===== src/rtl/input_action_queue_pkg.sv =====
// Shared game definitions for the player input path: action codes,
// the channel count and a width helper.
package input_action_queue_pkg;

  localparam int NUM_ACTIONS = 7;

  typedef enum logic [2:0] {
    MV_LEFT   = 3'd0,
    MV_RIGHT  = 3'd1,
    ROT_CW    = 3'd2,
    ROT_CCW   = 3'd3,
    SOFT_DROP = 3'd4,
    HARD_DROP = 3'd5,
    HOLD      = 3'd6
  } action_t;

  // Index width that never collapses to zero bits.
  function automatic int clog2_min1(input int n);
    return (n > 1) ? $clog2(n) : 1;
  endfunction

endpackage


===== src/rtl/input_action_queue_fifo.sv =====
// action_fifo: small synchronous FIFO holding action codes. Pushes into a
// full FIFO are dropped even if a pop happens on the same edge; pops from an
// empty FIFO are ignored. clr empties the FIFO synchronously.
module action_fifo
  import input_action_queue_pkg::*;
#(
  parameter int WIDTH = 3,
  parameter int DEPTH = 4
) (
  input  logic                       clk,
  input  logic                       rst_l,
  input  logic                       clr,
  input  logic                       push,
  input  logic [WIDTH-1:0]           din,
  input  logic                       pop,
  output logic                       full,
  output logic                       empty,
  output logic [$clog2(DEPTH+1)-1:0] count,
  output logic [WIDTH-1:0]           dout
);

  localparam int PTR_W = clog2_min1(DEPTH);
  localparam int CNT_W = $clog2(DEPTH+1);

  logic [WIDTH-1:0] mem_q [DEPTH];
  logic [WIDTH-1:0] mem_d [DEPTH];
  logic [PTR_W-1:0] wr_q, wr_d, rd_q, rd_d;
  logic [CNT_W-1:0] cnt_q, cnt_d;
  logic             wr_en_s, rd_en_s;

  assign full    = (cnt_q == CNT_W'(DEPTH));
  assign empty   = (cnt_q == {CNT_W{1'b0}});
  assign count   = cnt_q;
  assign wr_en_s = push && !full;
  assign rd_en_s = pop && !empty;
  assign dout    = empty ? {WIDTH{1'b0}} : mem_q[rd_q];

  // Next-state for storage, pointers (wrapping at DEPTH) and occupancy.
  always_comb begin
    mem_d = mem_q;
    wr_d  = wr_q;
    rd_d  = rd_q;
    cnt_d = cnt_q;
    if (clr) begin
      wr_d  = {PTR_W{1'b0}};
      rd_d  = {PTR_W{1'b0}};
      cnt_d = {CNT_W{1'b0}};
    end else begin
      if (wr_en_s) begin
        mem_d[wr_q] = din;
        wr_d = (wr_q == PTR_W'(DEPTH-1)) ? {PTR_W{1'b0}} : wr_q + 1'b1;
      end else begin
        wr_d = wr_q;
      end
      if (rd_en_s) begin
        rd_d = (rd_q == PTR_W'(DEPTH-1)) ? {PTR_W{1'b0}} : rd_q + 1'b1;
      end else begin
        rd_d = rd_q;
      end
      case ({wr_en_s, rd_en_s})
        2'b10:   cnt_d = cnt_q + 1'b1;
        2'b01:   cnt_d = cnt_q - 1'b1;
        default: cnt_d = cnt_q;
      endcase
    end
  end

  // FIFO state registers.
  always_ff @(posedge clk or negedge rst_l) begin
    if (!rst_l) begin
      for (int i = 0; i < DEPTH; i++) mem_q[i] <= {WIDTH{1'b0}};
      wr_q  <= {PTR_W{1'b0}};
      rd_q  <= {PTR_W{1'b0}};
      cnt_q <= {CNT_W{1'b0}};
    end else begin
      mem_q <= mem_d;
      wr_q  <= wr_d;
      rd_q  <= rd_d;
      cnt_q <= cnt_d;
    end
  end

endmodule


===== src/rtl/input_action_queue.sv =====
// input_action_queue: captures action pulses from the DAS FSMs, allows one
// outstanding instance per action, arbitrates pending actions into an
// ordered queue and presents the head to the engine over req/ack.
// Build option: ARB_ROUND_ROBIN_EN selects a round-robin arbiter; otherwise
// the lowest pending index wins.
module input_action_queue
  import input_action_queue_pkg::*;
#(
  parameter int NUM_ACTIONS = input_action_queue_pkg::NUM_ACTIONS,
  parameter int QUEUE_DEPTH = 4
) (
  input  logic                           clk,
  input  logic                           rst_l,
  input  logic [NUM_ACTIONS-1:0]         action_pulse,
  output logic [NUM_ACTIONS-1:0]         action_valid,
  input  logic                           accept_en,
  input  logic                           flush,
  output logic                           act_req,
  output logic [$clog2(NUM_ACTIONS)-1:0] act_code,
  input  logic                           act_ack
);

  localparam int CODE_W = $clog2(NUM_ACTIONS);
  localparam int CNT_W  = $clog2(QUEUE_DEPTH+1);

  logic [NUM_ACTIONS-1:0] pending_q, pending_d, inflight_q, inflight_d;
  logic [NUM_ACTIONS-1:0] capture_s, grant_oh_s, pop_oh_s;
  logic [CODE_W-1:0]      grant_idx_s, head_s;
  logic [CNT_W-1:0]       count_s;
  logic                   grant_s, pop_s, fifo_full_s, fifo_empty_s;

  assign action_valid = {NUM_ACTIONS{accept_en}} & ~inflight_q;
  assign capture_s    = action_pulse & action_valid & {NUM_ACTIONS{!flush}};
  assign grant_s      = (|pending_q) && !fifo_full_s && !flush;
  assign pop_s        = act_ack && !fifo_empty_s && !flush;
  assign grant_oh_s   = grant_s ? (NUM_ACTIONS'(1) << grant_idx_s) : {NUM_ACTIONS{1'b0}};
  assign pop_oh_s     = pop_s ? (NUM_ACTIONS'(1) << head_s) : {NUM_ACTIONS{1'b0}};
  assign act_req      = (count_s != {CNT_W{1'b0}});

`ifdef ARB_ROUND_ROBIN_EN
  logic [CODE_W-1:0] last_q, last_d;
  logic              found_s;

  // Round-robin search starting just after the last granted channel.
  always_comb begin
    grant_idx_s = {CODE_W{1'b0}};
    found_s     = 1'b0;
    for (int k = 0; k < NUM_ACTIONS; k++) begin
      if (!found_s && pending_q[(int'(last_q) + 1 + k) % NUM_ACTIONS]) begin
        found_s     = 1'b1;
        grant_idx_s = CODE_W'((int'(last_q) + 1 + k) % NUM_ACTIONS);
      end else begin
        found_s = found_s;
      end
    end
    if (flush) begin
      last_d = CODE_W'(NUM_ACTIONS-1);
    end else if (grant_s) begin
      last_d = grant_idx_s;
    end else begin
      last_d = last_q;
    end
  end

  // Last-grant pointer; reset value makes the first search start at 0.
  always_ff @(posedge clk or negedge rst_l) begin
    if (!rst_l) last_q <= CODE_W'(NUM_ACTIONS-1);
    else        last_q <= last_d;
  end
`else
  // Fixed priority: lowest pending index wins.
  always_comb begin
    grant_idx_s = {CODE_W{1'b0}};
    for (int i = NUM_ACTIONS-1; i >= 0; i--) begin
      if (pending_q[i]) grant_idx_s = CODE_W'(i);
      else              grant_idx_s = grant_idx_s;
    end
  end
`endif

  // Per-channel bookkeeping: capture sets, grant clears pending, pop clears inflight.
  always_comb begin
    if (flush) begin
      pending_d  = {NUM_ACTIONS{1'b0}};
      inflight_d = {NUM_ACTIONS{1'b0}};
    end else begin
      pending_d  = (pending_q & ~grant_oh_s) | capture_s;
      inflight_d = (inflight_q & ~pop_oh_s) | capture_s;
    end
  end

  // Channel state registers.
  always_ff @(posedge clk or negedge rst_l) begin
    if (!rst_l) begin
      pending_q  <= {NUM_ACTIONS{1'b0}};
      inflight_q <= {NUM_ACTIONS{1'b0}};
    end else begin
      pending_q  <= pending_d;
      inflight_q <= inflight_d;
    end
  end

  action_fifo #(
    .WIDTH (CODE_W),
    .DEPTH (QUEUE_DEPTH)
  ) u_fifo (
    .clk   (clk),
    .rst_l (rst_l),
    .clr   (flush),
    .push  (grant_s),
    .din   (grant_idx_s),
    .pop   (pop_s),
    .full  (fifo_full_s),
    .empty (fifo_empty_s),
    .count (count_s),
    .dout  (head_s)
  );

  if (NUM_ACTIONS == input_action_queue_pkg::NUM_ACTIONS) begin : g_typed_code
    action_t head_act_s;
    assign head_act_s = action_t'(head_s);
    assign act_code   = head_act_s;
  end else begin : g_raw_code
    assign act_code = head_s;
  end

endmodule


===== config.mk =====
export PLATFORM = ihp-sg13g2
export DESIGN_NAME = input_action_queue
export DESIGN_NICKNAME = d
export VERILOG_FILES = /design/src/rtl/input_action_queue_pkg.sv /design/src/rtl/input_action_queue_fifo.sv /design/src/rtl/input_action_queue.sv
export SDC_FILE = /design/constraint.sdc
export NUM_CORES = 1
export LEC_CHECK = 0
export BUFFER_PORTS_ARGS = -buffer_cell sg13g2_buf_4
export CAP_MARGIN = 5
export CORE_MARGIN = 25
export CORE_UTILIZATION = 57
export CTS_BUF_LIST = sg13g2_buf_16
export DETAILED_ROUTE_END_ITERATION = 12
export PLACE_DENSITY = 0.9
export SLEW_MARGIN = 30
export SYNTH_ARGS = -nofsm -noshare
export SYNTH_HDL_FRONTEND = slang
export SYNTH_SLANG_ARGS = --single-unit

===== constraint.sdc =====
create_clock -name clk -period 1.3 [get_ports clk]
set_input_delay 0.13 -clock clk [delete_from_list [all_inputs] [get_ports clk]]
set_output_delay 0.13 -clock clk [all_outputs]
set_load 0.01 [all_outputs]

==> metrics, run 1 <==
status=complete, no violations; R2R cell count=6; ANT cells=0; Pleak=about 0.12 uW; peak supply drop=between 9 and 10 mV; max-fanout violation count=0; Worst Hold Depth=2; Synth top area share=0.5086; flip-flop and latch area=1618 sq um; Clock Path Buffers=2; worst hold path type=primary input to flip-flop; FF+latch count, synth=33; sum of negative setup slack=0 ns; clk root buf=buf_16; CTS Buf Count=9; Post-Synthesis Cells=between 150 and 200; Compound-Gate Fraction of Synth Area=0.08333; top-count cell post-synth=dfrbpq_1; clk sinks=33; Sequential Power Share=0.463; Final Hold Viols=0; GR Overflow Total=0; Die Wd=124.7 um; Cell Rows=19; HPWL after detailed placement=about 4.6 mm; ratio of cells with drive above 1 in the final layout=0.1883; tap cells=0; Initial Util=0.5988; crit path capture type=flip-flop; Switch Pwr=between 800 and 900 uW; synth-to-layout area growth=25.34%; router iterations before antenna repair=4; largest net degree at the start of global routing=9; Tmin final=between 1 and 1.5 ns; Clk network pwr share=0.342; Worst-path clk slew=approximately 0.02 ns; multiplexer share of the synthesized area=0.1107; Multi-input gate area=between 1000 and 1500 sq um; Finished Core Util=0.7505; Synth area leaders=dfrbpq_1 (51%), mux2_1 (6.8%), nor2b_1 (4.3%), mux4_1 (3.6%), a21oi_1 (3.1%); syn_nets=190; die height=124.7 um; Filler cells=210; internal power=about 3200 uW; Routed WL=between 5 and 6 mm; critical path fanouts, max=8; io pins=23; Die ar.=around 16000 sq um; post-synthesis sequential area ratio=0.5086; initial antenna violation count=0; simple-gate area share of the yosys netlist=0.2517; global-route wire length before repair=about 9.2 mm; combinational power share=0.195; hold_buf cts=0; Final nets=230; element type at the critical path start=flip-flop; Tightest Pin Transition=~0.28 ns; WL/cell=between 20 and 30 um; post-synth top area cell=dfrbpq_1; Core Footprint=about 5300 sq um; Clk Latency, worst-skew pair=between 0.15 and 0.2 ns; fin. max-slew vios=0; initial drt markers=roughly 110; Max-Cap Viols=0; CTS tree=done; Synth Flop Type=dfrbpq_1; # H-tree levels=3; XOR/XNOR Fraction of Synth Area=0.01370; Switching Fraction=0.2182; PwrDens=about 1000 nW/um^2; PortBufs=22; Avg Inst Size Synth=roughly 18 sq um; Setup CP Type=flip-flop to flip-flop; Ys Warns=1; fin crit share=0.9377; Slew HR=0.8899; Peak Freq=just over 800 MHz; most frequent cells after synthesis=dfrbpq_1 (33), nor2b_1 (15), mux2_1 (12), nand2_1 (12), nor2_1 (12); Critical Path RT=approximately 1.3 ns; GPL Wtd Cong=between 0.4 and 0.5; # setup viols final=0; largest family of logic cells by synthesized area=simple AND/OR/NAND/NOR gates; ANT nets after route=0; gr usage total=0.05415; worst path arrival time=1.23 ns; vias in the first global route=1419; post-synthesis instance area=between 3000 and 4000 sq um; DRC viols=0; Via density=6.363; clock skew=about 0.0034 ns; RSZ-0062 raised after global routing=no; routed via count=roughly 1400; library cells used by synthesis=31
metal layers:
metal,track usage,routed length [um],vias to the layer above
Metal1,-,-,724
Metal2,0.1492,3292,656
Metal3,0.07612,2317,39
Metal4,0,217,0
Metal5,0,0,-
kinds of logic after synthesis:
group	count (synthesis)
and+or+nand+nor	85
buffers and inverters	14
AOI/OAI and AO/OA	27
xor gates and xnor gates	3
muxes	16
DFF	33
power groups by stage:
stage	clock network, uW	registers (uW)	logic, uW
4_1_cts	1410	1890	798
3_5_place_dp	0	1900	790
5_1_grt	1450	1910	871
3_3_place_gp	0	1880	770
2_1_floorplan	0	1830	560
6_report	1390	1890	795
cells in the final DEF (no fill, tap or decap), drive strengths merged:
master and instances:
buf 44, a21oi 11, a21o 4, nor4 3, a221oi 1, and2 5, and4 1, xnor2 2
mux2 13, inv 15, nor2b 16, and3 2, nand3 3, nand2 14, xor2 1, o21ai 11
or2 1, mux4 3, nor3 11, dfrbpq 33, nand3b 6, nor2 13, nand2b 10
metrics by stage:
stage	instances	cell area, sq um	hold WS (ns)	setup WS, ns	total power [uW]
after detailed placement	206	3527	0.2918	-0.01361	2686
final	223	3984	0.1412	0.08099	4079
after CTS	222	3974	0.1374	0.001474	4091
after floorplan	178	3179	0.2270	0.2278	2391
after global placement	206	3527	0.2867	0.1325	2645
after global routing	223	3984	0.1408	0.02733	4236
timing repair:
item,CTS,global route
endpoints found under the setup margin,0,4
resized for setup,0,2
setup buffers,0,1
hold endpoints to repair,0,0
worst paths after layout:
check / start / end / slack, ns
min: flush / u_fifo.rd_q[1] / 0.14
min reg2reg: inflight_q[1] / inflight_q[1] / 0.30
max: u_fifo.count[0] / u_fifo.count[2] / 0.08
max reg2reg: u_fifo.count[0] / u_fifo.count[2] / 0.08
max in group asynchronous: rst_l / u_fifo.count[0] / 0.81
min in group asynchronous: rst_l / u_fifo.wr_q[0] / 0.18
flip-flops by register name, indices dropped and copies added (netlist names):
name	flops
inflight_q	7
pending_q	7
u_fifo.count	3
u_fifo.mem_q	12
u_fifo.rd_q	2
u_fifo.wr_q	2
area by class of cell:
class	count	share of cell area
Multi-Input combinational cell	131	0.3666
Timing Repair Buffer	35	0.1043
Inverter	8	0.01093
Clock inverter	7	0.009563
Sequential cell	33	0.4062
Clock buffer	9	0.1025
critical path, cell delays in order, from the launching register on:
cell	delay, ns
dfrbpq_1	0.26
nor2_2	0.09
a221oi_1	0.20
buf_2	0.18
and3_1	0.16
nor2_1	0.04
nor4_1	0.15
(Power assumes the default switching activity.)
==> run 2, diff against run 1 <==
==> constraint.sdc (replaced) <==
create_clock -name clk -period 1.3 [get_ports clk]
set_input_delay 0.065 -clock clk [delete_from_list [all_inputs] [get_ports clk]]
set_output_delay 0.065 -clock clk [all_outputs]
set_load 0.01 [all_outputs]
==> metrics, run 2 (synthesized netlist as in run 1, its figures left out) <==
routed via count=about 1500; largest net degree at the start of global routing=9; sum of negative setup slack=0 ns; Initial Util=0.5988; # setup viols final=0; Critical Path RT=1.34 ns; clk root buf=buf_16; worst hold path type=primary input to flip-flop; Tmin final=1.220 ns; tap cells=0; Slew HR=0.8796; WL/cell=around 28 um; synth-to-layout area growth=26.31%; hold endpoint=u_fifo.rd_q[0]; ANT nets after route=0; ordered list of cells on the worst path=nor3_2 -> a221oi_1 -> buf_2 -> buf_1 -> nor2_1 -> mux2_2 -> a21o_1; GPL Wtd Cong=between 0.4 and 0.5; Regs by FF count=u_fifo.mem_q: 12 flops, inflight_q: 7 flops, pending_q: 7 flops; status=complete, no violations; CTS tree=done; max FFs per register=12; gr usage total=0.05984; Worst-path clk slew=roughly 0.020 ns; Cell Rows=19; PortBufs=22; peak supply drop=a little under 8 mV; CTS Buf Count=9; io pins=23; reg2reg end=u_fifo.count[0]; Clock Path Buffers=2; Clk Latency, worst-skew pair=about 0.16 ns; Die Wd=124.7 um; PwrDens=about 1000 nW/um^2; HP Start=flush; initial drt markers=roughly 180; max-fanout violation count=0; R2R Setup Slk=0.08 ns; most frequent cells in the layout=dfrbpq_1 (31), buf_4 (22), inv_1 (15), nor2b_1 (15), buf_1 (15); Core Footprint=~5300 sq um; Final nets=roughly 230; ANT cells=0; Max stage delay on crit path=approximately 0.22 ns; worst path arrival time=roughly 1.3 ns; fin. max-slew vios=0; Crit path max-delay family=compound AO/OA/AOI/OAI gates; Pleak=between 0.1 and 0.15 uW; Worst Hold Depth=2; HPWL after detailed placement=4.817 mm; crit path capture type=flip-flop; Slowest cell on crit path=dfrbpq_1; die height=124.7 um; Tightest Pin Transition=roughly 0.30 ns; Final Hold Viols=0; Biggest register=u_fifo.mem_q; initial antenna violation count=0; clock skew=between 0.004 and 0.005 ns; Max-Cap Viols=0; element type at the critical path start=flip-flop; leading cell type in the layout, fill and taps excluded=dfrbpq_1; critical path fanouts, max=5; GR Overflow Total=0; Via density=between 6 and 7; Finished Core Util=0.7563; worst hold margin=about 0.064 ns; Peak Freq=819.8 MHz; router iterations before antenna repair=4; clk sinks=33; DRC viols=0; fin crit share=0.9384; reg2reg start=pending_q[5]; R2R cell count=7; Die ar.=15550 sq um; Buf+Inv Stages, Crit Path=2; Setup CP Type=flip-flop to flip-flop; RSZ-0062 raised after global routing=no; ratio of cells with drive above 1 in the final layout=0.1947; global-route wire length before repair=between 10 and 15 mm; # H-tree levels=3; vias in the first global route=roughly 1500; Routed WL=between 6 and 7 mm
-- run 2: changes by cell type in the layout (fill, tap and decap cells not counted), sizes merged --
| cell | change |
|---|---|
| buf | +3 |
-- run 2: layer usage --
metal,up-vias,track usage,wire length (um)
Metal1,736,-,-
Metal2,703,0.1714,3681
Metal3,59,0.07748,2396
Metal4,0,0.002076,297
Metal5,-,0,0
-- run 2: worst max-delay path by stage --
stage | startpoint | endpoint | slack [ns] | cells past startpoint
after detailed placement | u_fifo.count[1] | u_fifo.count[2] | 0.02 | 6
after global placement | u_fifo.count[1] | u_fifo.count[2] | 0.14 | 6
final | pending_q[5] | u_fifo.count[0] | 0.08 | 7
after CTS | u_fifo.count[0] | u_fifo.count[2] | 0.04 | 6
after floorplan | u_fifo.count[0] | u_fifo.count[0] | 0.23 | 5
after global routing | u_fifo.rd_q[0] | inflight_q[0] | 0.004 | 4
-- run 2: power by group --
| group | internal, uW | total (uW) | switching [uW] |
|---|---|---|---|
| registers | 1740 | 1890 | 148 |
| logic | 433 | 819 | 386 |
| clock network | 1020 | 1400 | 375 |
-- run 2: area by class of cell --
| class | count | area, sq um |
|---|---|---|
| Sequential cell | 33 | 1620 |
| Multi-Input combinational cell | 131 | 1468 |
| Fill cell | 215 | 1294 |
| Timing Repair Buffer | 38 | 437.3 |
| Clock buffer | 9 | 408.2 |
| Inverter | 8 | 43.55 |
| Clock inverter | 7 | 38.10 |
-- run 2: timing repair --
item / CTS / global route
pin swaps: 0 / 1
endpoints found under the setup margin: 1 / 2
setup buffers: 0 / 3
resized for setup: 1 / 3
endpoints found under the hold margin: 0 / 0
hold buffers: 0 / 0
-- run 2: through the flow --
stage / cells / instance area (sq um) / total power, uW / setup slack (ns)
6_report: 226 / 4015 / 4106 / 0.08012
5_1_grt: 226 / 4015 / 4263 / 0.003580
4_1_cts: 223 / 3983 / 4097 / 0.04338
3_5_place_dp: 207 / 3534 / 2688 / 0.01518
3_3_place_gp: 207 / 3534 / 2634 / 0.1363
2_1_floorplan: 178 / 3179 / 2391 / 0.2278
==> run 3, diff against run 2 <==
--- a/config.mk
+++ b/config.mk
@@ -8,10 +8,10 @@
 export BUFFER_PORTS_ARGS = -buffer_cell sg13g2_buf_4
 export CAP_MARGIN = 5
 export CORE_MARGIN = 25
-export CORE_UTILIZATION = 57
+export CORE_UTILIZATION = 40
 export CTS_BUF_LIST = sg13g2_buf_16
 export DETAILED_ROUTE_END_ITERATION = 12
-export PLACE_DENSITY = 0.9
+export PLACE_DENSITY = 0.69
 export SLEW_MARGIN = 30
 export SYNTH_ARGS = -nofsm -noshare
 export SYNTH_HDL_FRONTEND = slang
==> metrics, run 3 (synthesized netlist as in run 1, its figures left out) <==
Max-Cap Viols=0; Die Wd=139.1 um; HPWL after detailed placement=~4.6 mm; Slew HR=0.8735; initial antenna violation count=0; Worst-path clk slew=approximately 0.020 ns; tap cells=0; largest net degree at the start of global routing=9; status=complete, no violations; router iterations before antenna repair=4; overall power=just over 4000 uW; Final nets=approximately 230; vias in the first global route=roughly 1500; routed via count=between 1000 and 1500; clk root buf=buf_16; Sequential Power Share=0.461; Slowest cell on crit path=dfrbpq_1; clock skew=approximately 0.00087 ns; max-fanout violation count=0; Routed WL=just under 6 mm; number of setup buffers added after CTS=0; die height=approximately 140 um; PwrDens=1015 nW/um^2; Clk Latency, worst-skew pair=0.16 ns; io pins=23; hold_buf cts=0; leading cell type in the layout, fill and taps excluded=dfrbpq_1; clk sinks=33; Setup CP Type=flip-flop to flip-flop; Switching Fraction=0.2145; Peak Freq=837.1 MHz; synth-to-layout area growth=25.97%; ANT nets after route=0; Cell Rows=23; Critical Path RT=approximately 1.3 ns; worst hold margin=between 0.09 and 0.1 ns; gr usage total=0.04411; DRC viols=0; Max stage delay on crit path=roughly 0.25 ns; peak supply drop=slightly below 8 mV; CTS tree=done; fin. max-slew vios=0; ratio of cells with drive above 1 in the final layout=0.1814; Filler cells=432; element type at the critical path start=flip-flop; Regs by FF count=u_fifo.mem_q: 12 flops, inflight_q: 7 flops, pending_q: 7 flops; critical path fanouts, max=8; Core Footprint=7679 sq um; most frequent cells in the layout=dfrbpq_1 (33), buf_4 (22), inv_1 (15), nor2b_1 (15), buf_1 (15); WL/cell=between 20 and 30 um; worst path arrival time=1.23 ns; Biggest register=u_fifo.mem_q; Initial Util=0.4140; global-route wire length before repair=roughly 9.5 mm; max FFs per register=12; fin crit share=0.9189; CTS Buf Count=9; Pleak=approximately 0.26 uW; WL Metal3=between 2 and 3 mm; GR Overflow Total=0; crit path capture type=flip-flop; PortBufs=22; Tmin final=1.195 ns; ordered list of cells on the worst path=nor2_2 -> a221oi_1 -> buf_2 -> nor2b_2 -> nand2_2 -> mux2_1; # H-tree levels=3; Switch Pwr=~870 uW; GPL Wtd Cong=just under 0.5; Die ar.=between 15000 and 20000 sq um; Clk network pwr share=0.343; Clock Path Buffers=2; worst hold path type=primary input to flip-flop; # setup viols final=0; WL Metal4=between 100 and 150 um; Tightest Pin Transition=about 0.32 ns; initial drt markers=approximately 110; Final Hold Viols=0; internal power=3191 uW; CTS resizes=0; combinational power share=0.196; ANT cells=0; Metal2 WL=3.162 mm; Via density=between 6 and 7
run 3: worst max-delay path, delay by kind of cell, from the launching register on:
family / cells / cell delay (ns)
compound gates: 1 / 0.19
flops: 1 / 0.25
mux: 1 / 0.16
simple gates: 3 / 0.34
buf+inv: 1 / 0.13
run 3: final cells by class:
cell class / instances / area [sq um] / area share
Clock buffer: 9 / 408.2 / 0.1019
Clock inverter: 7 / 38.10 / 0.009515
Inverter: 8 / 43.55 / 0.01087
Multi-Input combinational cell: 131 / 1461 / 0.3647
Sequential cell: 33 / 1617 / 0.4037
Timing Repair Buffer: 38 / 437.3 / 0.1092
run 3: power by group through the flow:
stage	logic, uW	registers, uW	clock network, uW
floorplan	560	1830	0
global placement	783	1880	0
detailed placement	791	1880	0
CTS	802	1870	1410
global route	876	1900	1450
finish	798	1870	1390
run 3: routing by layer:
metal / global-route usage / vias to the layer above / part of all wire
Metal3: 0.07184 / 17 / 0.44
Metal4: 0 / 2 / 0.017
Metal1: - / 737 / -
Metal2: 0.1087 / 645 / 0.54
Metal5: 0 / - / 0.0012
run 3: worst paths after layout:
| check | from | end | slack, ns | cells past startpoint |
|---|---|---|---|---|
| max | u_fifo.count[0] | u_fifo.mem_q[5] | 0.11 | 6 |
| min | action_pulse[2] | pending_q[2] | 0.09 | 3 |
| max reg2reg | u_fifo.count[0] | u_fifo.mem_q[5] | 0.11 | 6 |
| min reg2reg | inflight_q[0] | inflight_q[0] | 0.31 | 2 |
| max in group asynchronous | rst_l | u_fifo.count[1] | 0.89 | 2 |
| min in group asynchronous | rst_l | u_fifo.mem_q[10] | 0.11 | 1 |
run 3: per-stage QoR:
stage	instance area (sq um)	setup WS [ns]	cells	setup TNS (ns)	util
3_5_place_dp	3549	0.05596	209	0	0.4622
4_1_cts	3995	0.05231	225	0	0.5203
5_1_grt	4004	-0.003229	226	-0.003229	0.5215
6_report	4004	0.1054	226	0	0.5215
3_3_place_gp	3549	0.1056	209	0	0.4622
2_1_floorplan	3179	0.2278	178	0	-
